`src/rtl/laser_peak_detect_if.sv`:
```
// Pixel-stream input and per-line peak result bundle for laser_peak_detect.
// peak_col widens to 11 bits when LASER_PEAK_HALF_PX_EN is defined.
interface laser_peak_detect_if;
`ifdef LASER_PEAK_HALF_PX_EN
  localparam int COL_OUT_W = 11;
`else
  localparam int COL_OUT_W = 10;
`endif

  logic [7:0]           px_in;
  logic [2:0]           fvh_in;
  logic                 dv_in;
  logic [COL_OUT_W-1:0] peak_col;
  logic [9:0]           peak_row;
  logic [7:0]           peak_val;
  logic                 peak_found;
  logic                 peak_valid;
  logic                 frame_done;

  modport master (
    output px_in, fvh_in, dv_in,
    input  peak_col, peak_row, peak_val, peak_found, peak_valid, frame_done
  );

  modport slave (
    input  px_in, fvh_in, dv_in,
    output peak_col, peak_row, peak_val, peak_found, peak_valid, frame_done
  );
endinterface

```
`src/rtl/laser_peak_detect.sv`:
```
// Per-line laser peak finder: tracks the row maximum, emits it on hblank rise.
// Optional macro LASER_PEAK_HALF_PX_EN adds half-pixel column refinement.
module laser_peak_detect #(
  parameter int         IMG_WIDTH = 720,
  parameter logic [7:0] THRESHOLD = 8'd40
) (
  input logic                clk,
  input logic                reset,
  laser_peak_detect_if.slave bus
);
`ifdef LASER_PEAK_HALF_PX_EN
  localparam int COL_OUT_W = 11;
`else
  localparam int COL_OUT_W = 10;
`endif
  localparam logic [9:0] COL_MAX = 10'(IMG_WIDTH - 1);
  localparam logic [9:0] ROW_MAX = 10'd1023;

  typedef enum logic [1:0] {SYNC, BLANK, LINE, EMIT} state_t;
  state_t state_q, state_d;

  logic                 hb_q, vb_q;
  logic [9:0]           col_q, col_d, max_col_q, max_col_d, row_q, row_d;
  logic [7:0]           max_q, max_d;
  logic [COL_OUT_W-1:0] peak_col_q, peak_col_d;
  logic [9:0]           peak_row_q, peak_row_d;
  logic [7:0]           peak_val_q, peak_val_d;
  logic                 peak_found_q, peak_found_d;
  logic                 peak_valid_q, frame_done_q, frame_done_d;

  logic accept, hb_rise, vb_rise;
  logic first_px, next_px, emit;
  logic unused_field;

  assign unused_field = bus.fvh_in[2];
  assign accept  = bus.dv_in && (bus.fvh_in[1:0] == 2'b00);
  assign hb_rise = !hb_q && bus.fvh_in[0];
  assign vb_rise = !vb_q && bus.fvh_in[1];

  always_ff @(posedge clk or negedge reset) begin
    if (!reset) state_q <= SYNC;
    else        state_q <= state_d;
  end

  always_comb begin
    state_d = state_q;
    case (state_q)
      SYNC:    if (bus.fvh_in[0]) state_d = BLANK;
      BLANK:   if (accept)        state_d = LINE;
      LINE:    if (hb_rise)       state_d = EMIT;
      EMIT:                       state_d = BLANK;
      default:                    state_d = SYNC;
    endcase
  end

  // A line opens on its first accepted pixel; later pixels past the last column are dropped.
  always_comb begin
    first_px = (state_q == BLANK) && accept;
    next_px  = (state_q == LINE) && accept && (col_q < COL_MAX);
    emit     = (state_q == LINE) && hb_rise;
  end

  always_comb begin
    col_d     = col_q;
    max_d     = max_q;
    max_col_d = max_col_q;
    if (first_px) begin
      col_d     = '0;
      max_d     = bus.px_in;
      max_col_d = '0;
    end else if (next_px) begin
      col_d = col_q + 10'd1;
      if (bus.px_in > max_q) begin
        max_d     = bus.px_in;
        max_col_d = col_q + 10'd1;
      end
    end
  end

`ifdef LASER_PEAK_HALF_PX_EN
  logic [7:0] prev_q, prev_d, left_q, left_d, right_q, right_d;
  logic       need_right_q, need_right_d;

  function automatic logic [10:0] half_px_col(input logic [9:0] col,
                                              input logic [7:0] l,
                                              input logic [7:0] r);
    logic [10:0] base;
    base = {col, 1'b0};
    if (l > r)      return base - 11'd1;
    else if (r > l) return base + 11'd1;
    else            return base;
  endfunction

  // Left neighbour latches on each new maximum; right waits for the next accepted pixel.
  always_comb begin
    prev_d       = prev_q;
    left_d       = left_q;
    right_d      = right_q;
    need_right_d = need_right_q;
    if (first_px) begin
      prev_d       = bus.px_in;
      left_d       = '0;
      right_d      = '0;
      need_right_d = 1'b1;
    end else if (next_px) begin
      prev_d = bus.px_in;
      if (bus.px_in > max_q) begin
        left_d       = prev_q;
        right_d      = '0;
        need_right_d = 1'b1;
      end else if (need_right_q) begin
        right_d      = bus.px_in;
        need_right_d = 1'b0;
      end
    end
  end

  always_ff @(posedge clk or negedge reset) begin
    if (!reset) begin
      prev_q       <= '0;
      left_q       <= '0;
      right_q      <= '0;
      need_right_q <= 1'b0;
    end else begin
      prev_q       <= prev_d;
      left_q       <= left_d;
      right_q      <= right_d;
      need_right_q <= need_right_d;
    end
  end

  assign peak_col_d = emit ? half_px_col(max_col_q, left_q, right_q) : peak_col_q;
`else
  assign peak_col_d = emit ? max_col_q : peak_col_q;
`endif

  // Row index is captured pre-clear, so a coincident vblank still reports the last row.
  always_comb begin
    row_d        = row_q;
    frame_done_d = 1'b0;
    peak_row_d   = emit ? row_q : peak_row_q;
    peak_val_d   = emit ? max_q : peak_val_q;
    peak_found_d = emit ? (max_q >= THRESHOLD) : peak_found_q;
    if (emit && (row_q != ROW_MAX)) row_d = row_q + 10'd1;
    if (vb_rise) begin
      row_d        = '0;
      frame_done_d = (state_q != SYNC) && (row_q != 10'd0);
    end
  end

  always_ff @(posedge clk or negedge reset) begin
    if (!reset) begin
      hb_q         <= 1'b0;
      vb_q         <= 1'b0;
      col_q        <= '0;
      max_q        <= '0;
      max_col_q    <= '0;
      row_q        <= '0;
      peak_col_q   <= '0;
      peak_row_q   <= '0;
      peak_val_q   <= '0;
      peak_found_q <= 1'b0;
      peak_valid_q <= 1'b0;
      frame_done_q <= 1'b0;
    end else begin
      hb_q         <= bus.fvh_in[0];
      vb_q         <= bus.fvh_in[1];
      col_q        <= col_d;
      max_q        <= max_d;
      max_col_q    <= max_col_d;
      row_q        <= row_d;
      peak_col_q   <= peak_col_d;
      peak_row_q   <= peak_row_d;
      peak_val_q   <= peak_val_d;
      peak_found_q <= peak_found_d;
      peak_valid_q <= emit;
      frame_done_q <= frame_done_d;
    end
  end

  assign bus.peak_col   = peak_col_q;
  assign bus.peak_row   = peak_row_q;
  assign bus.peak_val   = peak_val_q;
  assign bus.peak_found = peak_found_q;
  assign bus.peak_valid = peak_valid_q;
  assign bus.frame_done = frame_done_q;
endmodule

```
`src/flat_wrapper.sv`:
```
// flat-port wrapper written by rule: the top's interface ports become plain ports
module laser_peak_detect_flat 
#(
  parameter int         IMG_WIDTH = 720,
  parameter logic [7:0] THRESHOLD = 8'd40
)
  (clk, reset, bus_px_in, bus_fvh_in, bus_dv_in, bus_peak_col, bus_peak_row, bus_peak_val, bus_peak_found, bus_peak_valid, bus_frame_done);
  laser_peak_detect_if bus_i ();
  input logic clk;
  input logic reset;
  input wire logic [$bits(bus_i.px_in)-1:0] bus_px_in;
  input wire logic [$bits(bus_i.fvh_in)-1:0] bus_fvh_in;
  input wire logic [$bits(bus_i.dv_in)-1:0] bus_dv_in;
  output wire logic [$bits(bus_i.peak_col)-1:0] bus_peak_col;
  output wire logic [$bits(bus_i.peak_row)-1:0] bus_peak_row;
  output wire logic [$bits(bus_i.peak_val)-1:0] bus_peak_val;
  output wire logic [$bits(bus_i.peak_found)-1:0] bus_peak_found;
  output wire logic [$bits(bus_i.peak_valid)-1:0] bus_peak_valid;
  output wire logic [$bits(bus_i.frame_done)-1:0] bus_frame_done;
  assign bus_i.px_in = bus_px_in;
  assign bus_i.fvh_in = bus_fvh_in;
  assign bus_i.dv_in = bus_dv_in;
  assign bus_peak_col = bus_i.peak_col;
  assign bus_peak_row = bus_i.peak_row;
  assign bus_peak_val = bus_i.peak_val;
  assign bus_peak_found = bus_i.peak_found;
  assign bus_peak_valid = bus_i.peak_valid;
  assign bus_frame_done = bus_i.frame_done;
  laser_peak_detect #(.IMG_WIDTH(IMG_WIDTH), .THRESHOLD(THRESHOLD)) u_core (.clk(clk), .reset(reset), .bus(bus_i));
endmodule
```
`config.mk`:
```
export PLATFORM = ihp-sg13g2
export DESIGN_NAME = laser_peak_detect_flat
export DESIGN_NICKNAME = d
export VERILOG_FILES = /design/src/rtl/laser_peak_detect_if.sv /design/src/rtl/laser_peak_detect.sv /design/src/flat_wrapper.sv
export SDC_FILE = /design/constraint.sdc
export NUM_CORES = 1
export LEC_CHECK = 0
export ABC_AREA = 1
export BUFFER_PORTS_ARGS = -buffer_cell sg13g2_buf_1
export CORE_AREA = 24 24 144 147
export CTS_CLUSTER_DIAMETER = 120
export CTS_CLUSTER_SIZE = 5
export DETAILED_ROUTE_END_ITERATION = 8
export DIE_AREA = 0 0 168 171
export GPL_TIMING_DRIVEN = 0
export PLACE_DENSITY = 0.75
export SYNTH_ARGS = -nofsm -noshare
export SYNTH_HDL_FRONTEND = slang
export SYNTH_SLANG_ARGS = --single-unit
```
`constraint.sdc`:
```
create_clock -name clk -period 1.7 [get_ports clk]
set_input_delay 0.34 -clock clk [delete_from_list [all_inputs] [get_ports clk]]
set_output_delay 0.34 -clock clk [all_outputs]
set_load 0.01 [all_outputs]
```
==> metrics.yaml, run 1 <==
routing:
  wl_mm: 11.9
  drt_iter0_drc: 188
  drc: 0
  wl_per_cell_um: 24.0
  via_per_inst: 5.98
  ant_nets: 0
  vias: 2955
  first_pass_iters: 4
floorplan:
  die-area_um2: 28700
  core_um2: 14100
  pin_count: 45
  dieHeight_um: 171
  std_cell_rows: 31
  start_util: 0.450
  tap_cells: 0
  die_w_um: 168
setup_path:
  end_kind: "flip-flop"
  critPathLaunchType: "flip-flop"
  critPathMaxFanout: 8
  cp_top_family: "simple AND/OR/NAND/NOR gates"
  critPathArrivalTime_ps: 1750
  crit_path_max_incr_delay_ps: 220
  path_class: "flip-flop to flip-flop"
  cp_data_required_time_ps: 1910
  path_cells: "nand2_2 -> nor2_2 -> nand2_2 -> nand3_1 -> nand2_1 -> nand2_1 -> nand2_1 -> nand2_1 -> inv_2 -> buf_4 -> nand2_2 -> buf_4 -> buf_4 -> buf_4 -> nand3_1 -> nand2_1"
  cpMaxStageDelayCell: "dfrbpq_1"
  cpMostUsedCell: "nand2_1"
  critical_path_buf_inv_count: 5
grt:
  grt_usage: 0.0584
  grt_max_degree: 17
  grt_pass1_wl_mm: 18.8
  gr-total-overflow: 0
  grt_pass1_vias: 2969
  antenna_found_initial: 0
place:
  dp.cells: 470
  gp_congestion: 0.512
  dpl.hpwl_mm: 9.24
  port_buffers: 43
  placed_area_um2: 6840
synth:
  netlist_area_um2: 6320
  syn_nets: 413
  yosysUniqueCellTypes: 23
  ys_seq_area_frac: 0.565
  synth.avg_cell_area_um2: 15.9
  ys_warn_count: 1
  syn_inst: 399
  ys_ff_latch: 73
clocking:
  numCtsBuffers: 17
  clkLatencyLatePin_ps: 330
  cts_sinks: 73
  htreeDepth: 4
  clk_pin_slew_worst_paths_ps: 30
  hold_buffers: 0
  cts-root-buf: "buf_4"
  cts.path.max_buffers: 2
  cts_tree: "built"
cells_and_area:
  nFillCells: 803
  drive_above_1_share: 0.0951
  stdcell_area_um2: 7290
  layout_commonest_cell: "nand2_1"
  final_cells: 494
  antenna_cells: 0
  final_cell_mix: "nand2_1, buf_1, dfrbpq_1"
  area_growth_pct: 15.3
  fin_nets: 503
timing:
  drv_fanout: 1
  hold_violations: 0
  setup_viol: 0
  grt_setup_unrepaired: "false"
  period_minus_slack_ps: 1530
  clock_skew_ps: 3.98
  tightest_slew_ps: 305
  whs_ps: 97.8
  fmax_ghz: 0.652
  finalCritPeriodShare: 0.902
  slew_headroom: 0.879
  drv_slew: 0
hold_path:
  hold_class: "primary input to flip-flop"
power_and_ir_drop:
  vdd_drop_max_mv: 9.62
  finalPower_mw: 4.07
  power.density_nw_per_um2: 558
  power.leakage_nw: 460
outcome:
  violations: "fanout limit"
  status: "complete, but fails checks"
run:
  cap_violations: 0
## final timing paths
check,cells after the start,startpoint,endpoint,slack [ps]
worst max-delay path,16,u_core.col_q[0],u_core.max_q[0],170
worst min-delay path,1,bus_fvh_in[1],u_core.vb_q,100
worst max register to register,16,u_core.col_q[0],u_core.max_q[0],170
worst min register to register,2,u_core.bus.peak_val[4],u_core.bus.peak_val[4],290
max in group asynchronous,4,reset,u_core.col_q[3],720
min in group asynchronous,2,reset,u_core.row_q[0],370
## worst register-to-register path, stage delays in order (launching register included)
cell      delay (ps)
dfrbpq_1         220
nand2_2           70
nor2_2            90
nand2_2           70
nand3_1           50
nand2_1           50
nand2_1           40
nand2_1           50
nand2_1           70
inv_2             60
buf_4            100
nand2_2           60
buf_4            130
buf_4            110
buf_4            110
nand3_1           80
nand2_1           50
## power breakdown
group / switching, mW / total, mW / internal, mW
registers: 0.0608 / 2.55 / 2.49
logic: 0.217 / 0.342 / 0.125
clock network: 0.459 / 1.18 / 0.721
## layer usage
metal   part of all wire  up-vias  GRT usage  routed length [um]
Metal3              0.41       81     0.0849                4890
Metal4             0.043        2    0.00365                 513
Metal2              0.54     1341      0.154                6420
Metal5            0.0031        -          0                  37
Metal1                 -     1531          -                   -
## repair_timing
item,in CTS,in global routing
setup buffers,0,0
gates resized for setup,2,4
setup endpoints to repair,8,11
hold endpoints to repair,0,0
## logic make-up (layout without fill, tap and decap cells)
| logic type | after synthesis | count (layout) | synth area share |
|---|---|---|---|
| mux | 12 | 12 | 0.0344 |
| buf+inv | 62 | 157 | 0.0640 |
| flops | 73 | 73 | 0.565 |
| xor+xnor | 2 | 2 | 0.00459 |
| simple gates | 209 | 209 | 0.272 |
| compound gates | 41 | 41 | 0.0597 |
## through the flow
stage,worst slack [ps],TNS [ps],util
floorplan,479,0,-
global placement,-618,-44230,0.472
detailed placement,-167,-1480,0.486
CTS,1.96,0,0.517
global route,24.3,0,0.519
finish,167,0,0.519
## sequential cells by signal, summed over array words and instances, names as in the netlist, 2 cells and up
signal	flops
u_core.bus.peak_val	8
u_core.state_q	2
u_core.row_q	10
u_core.max_q	8
u_core.max_col_q	10
u_core.bus.peak_row	10
u_core.bus.peak_col	10
u_core.col_q	10
## Yosys cell counts
library cell | instances | share of area
a21oi_1 | 8 | 0.011
a22oi_1 | 3 | 0.0051
buf_1 | 8 | 0.0092
buf_4 | 3 | 0.0069
dfrbpq_1 | 73 | 0.57
inv_1 | 45 | 0.039
inv_2 | 4 | 0.0046
inv_4 | 1 | 0.0017
inv_8 | 1 | 0.0029
mux2_1 | 12 | 0.034
nand2_1 | 94 | 0.11
nand2_2 | 11 | 0.019
nand2b_1 | 6 | 0.0086
nand3_1 | 40 | 0.057
nand3b_1 | 3 | 0.0060
nand4_1 | 3 | 0.0052
nor2_1 | 31 | 0.036
nor2_2 | 7 | 0.012
nor2b_1 | 1 | 0.0014
nor3_1 | 12 | 0.017
nor4_1 | 1 | 0.0017
o21ai_1 | 30 | 0.043
xnor2_1 | 2 | 0.0046
## final cells by class
cell class	instances	area (um^2)	share of cell area
repair buffers	71	537	0.0737
clock buffers	17	392	0.0537
flip-flops and latches	73	3580	0.490
multi-input cells	264	2340	0.321
inverters	51	303	0.0416
plain buffers	11	102	0.0139
clock inverters	7	38.1	0.00523
(Power assumes the default switching activity.)
==> run 2, diff against run 1 <==
--- a/config.mk
+++ b/config.mk
@@ -7,13 +7,13 @@
 export LEC_CHECK = 0
 export ABC_AREA = 1
 export BUFFER_PORTS_ARGS = -buffer_cell sg13g2_buf_1
-export CORE_AREA = 24 24 144 147
+export CORE_AREA = 24 24 151 154
 export CTS_CLUSTER_DIAMETER = 120
 export CTS_CLUSTER_SIZE = 5
 export DETAILED_ROUTE_END_ITERATION = 8
-export DIE_AREA = 0 0 168 171
+export DIE_AREA = 0 0 175 178
 export GPL_TIMING_DRIVEN = 0
-export PLACE_DENSITY = 0.75
+export PLACE_DENSITY = 0.69
 export SYNTH_ARGS = -nofsm -noshare
 export SYNTH_HDL_FRONTEND = slang
 export SYNTH_SLANG_ARGS = --single-unit
==> metrics.yaml, run 2 (synthesized netlist as in run 1, its figures left out) <==
setup_path:
  cpMaxStageDelayCell: "dfrbpq_1"  # unchanged
  cp_top_family: "simple AND/OR/NAND/NOR gates"  # unchanged
  cpMostUsedCell: "nand2_1"  # unchanged
  critPathMaxFanout: 8  # unchanged
  critical_path_buf_inv_count: 5  # unchanged
  worstSetupStartpoint: "u_core.col_q[0]"  # unchanged
  r2r_slack_ps: 150  # was 170 ps
  end_kind: "flip-flop"  # unchanged
  crit_path_max_incr_delay_ps: 230  # was 220 ps
  cp_data_required_time_ps: 1910  # about the same
  critPathArrivalTime_ps: 1760  # was 1750 ps
  reg2reg_from: "u_core.col_q[0]"  # unchanged
  path_cells: "nand2_2 -> nor2_2 -> nand2_2 -> nand3_1 -> nand2_1 -> nand2_1 -> nand2_1 -> nand2_1 -> inv_2 -> buf_4 -> nand2_2 -> buf_4 -> buf_4 -> buf_4 -> nand3_1 -> nand2_1"  # unchanged
  path_class: "flip-flop to flip-flop"  # unchanged
  critPathLaunchType: "flip-flop"  # unchanged
routing:
  first_pass_iters: 4  # unchanged
  drt_iter0_drc: 119  # was 188
  ant_nets: 0  # unchanged
  wl_per_cell_um: 24.3  # was 24.0 um
  wl_mm: 12.0  # was 11.9 mm
  drc: 0  # unchanged
  via_per_inst: 5.98  # about the same
  vias: 2949  # was 2955
timing:
  drv_slew: 0  # unchanged
  finalCritPeriodShare: 0.912  # was 0.902
  slew_headroom: 0.876  # was 0.879
  hold_violations: 0  # unchanged
  setup_viol: 0  # unchanged
  drv_fanout: 1  # unchanged
  tightest_slew_ps: 311  # was 305 ps
  grt_setup_unrepaired: "false"  # unchanged
  setup_slack_ps: 150  # was 167 ps
  clock_skew_ps: 3.59  # was 3.98 ps
  period_minus_slack_ps: 1550  # was 1530 ps
  fmax_ghz: 0.645  # was 0.652 GHz
  tns_ps: 0  # unchanged
cells_and_area:
  final_cells: 493  # was 494
  drive_above_1_share: 0.0974  # was 0.0951
  fin_nets: 502  # was 503
  final_cell_mix: "nand2_1, buf_1, dfrbpq_1"  # unchanged
  layout_commonest_cell: "nand2_1"  # unchanged
  final_util: 0.461  # was 0.519
  area_growth_pct: 15.2  # was 15.3%
  stdcell_area_um2: 7290  # about the same
  antenna_cells: 0  # unchanged
place:
  placed_area_um2: 6830  # was 6840 um^2
  dpl.hpwl_mm: 9.31  # was 9.24 mm
  port_buffers: 43  # unchanged
  dp.cells: 469  # was 470
  pre_cts_ws_ps: -201  # was -167 ps
  gp_congestion: 0.506  # was 0.512
clocking:
  cts.path.max_buffers: 2  # unchanged
  hold_buffers: 0  # unchanged
  cts_tree: "built"  # unchanged
  numCtsBuffers: 17  # unchanged
  htreeDepth: 4  # unchanged
  cts_sinks: 73  # unchanged
  clkLatencyLatePin_ps: 340  # was 330 ps
  cts-root-buf: "buf_4"  # unchanged
  clk_pin_slew_worst_paths_ps: 30  # about the same
floorplan:
  pin_count: 45  # unchanged
  start_util: 0.400  # was 0.450
  die_w_um: 175  # was 168 um
  dieHeight_um: 178  # was 171 um
  core_um2: 15800  # was 14100 um^2
  tap_cells: 0  # unchanged
  die-area_um2: 31200  # was 28700 um^2
  std_cell_rows: 33  # was 31
power_and_ir_drop:
  p_sw_frac: 0.180  # was 0.181
  vdd_drop_max_mv: 7.30  # was 9.62 mV
  seqPwrFrac: 0.626  # about the same
  p_sw_uw: 733  # was 737 uW
  power.density_nw_per_um2: 558  # about the same
  internal-power_mw: 3.33  # about the same
  clock_power_share: 0.291  # was 0.290
  power.leakage_nw: 563  # was 460 nW
  comb_power_share: 0.083  # was 0.084
grt:
  grt_pass1_wl_mm: 18.9  # was 18.8 mm
  grt_usage: 0.0536  # was 0.0584
  antenna_found_initial: 0  # unchanged
  gr-total-overflow: 0  # unchanged
  grt_max_degree: 17  # unchanged
  grt_pass1_vias: 3013  # was 2969
hold_path:
  hold_class: "primary input to flip-flop"  # unchanged
  holdCritStartpoint: "bus_fvh_in[1]"  # unchanged
outcome:
  violations: "fanout limit"  # unchanged
  status: "complete, but fails checks"  # unchanged
run:
  cap_violations: 0  # unchanged
-- run 2: final cells by class --
type,instances,area [um^2]
plain buffers,11,102
clock buffers,17,392
inverters,51,303
clock inverters,7,38.1
fillers,970,8520
flip-flops and latches,73,3580
repair buffers,70,532
multi-input cells,264,2340
-- run 2: through the flow --
stage,hold slack (ps),power [mW]
2_1_floorplan,269,2.78
3_3_place_gp,277,2.89
3_5_place_dp,282,2.91
4_1_cts,83.5,4.09
5_1_grt,68.1,4.21
6_report,96.0,4.07
-- run 2: timing repair --
action	in CTS	in global routing
setup buffers	0	0
endpoints found under the setup margin	10	10
resized for setup	3	4
-- run 2: worst paths after layout --
kind,end,depth (start not counted)
worst max-delay path,u_core.max_q[2],16
worst min-delay path,u_core.vb_q,1
worst max register to register,u_core.max_q[2],16
worst min register to register,u_core.bus.peak_val[1],2
max in group asynchronous,u_core.bus.peak_row[4],4
min in group asynchronous,u_core.max_q[2],2
-- run 2: worst register-to-register path: stages (launching register included) --
cell,delay [ps]
dfrbpq_1,230
nand2_2,70
nor2_2,80
nand2_2,70
nand3_1,50
nand2_1,50
nand2_1,40
nand2_1,50
nand2_1,70
inv_2,60
buf_4,100
nand2_2,60
buf_4,130
buf_4,110
buf_4,110
nand3_1,80
nand2_1,60
-- run 2: routing by layer --
| metal | routed length (um) | global-route usage |
|---|---|---|
| Metal2 | 6350 | 0.140 |
| Metal3 | 5130 | 0.0808 |
| Metal4 | 495 | 0.000869 |
| Metal5 | 1 | 0 |
-- run 2: power by group through the flow --
stage               Combinational, mW  Clock [mW]  Sequential, mW
floorplan                       0.210           0            2.57
global placement                0.316           0            2.58
detailed placement              0.336           0            2.57
CTS                             0.338        1.20            2.55
global route                    0.384        1.27            2.56
finish                          0.337        1.18            2.55
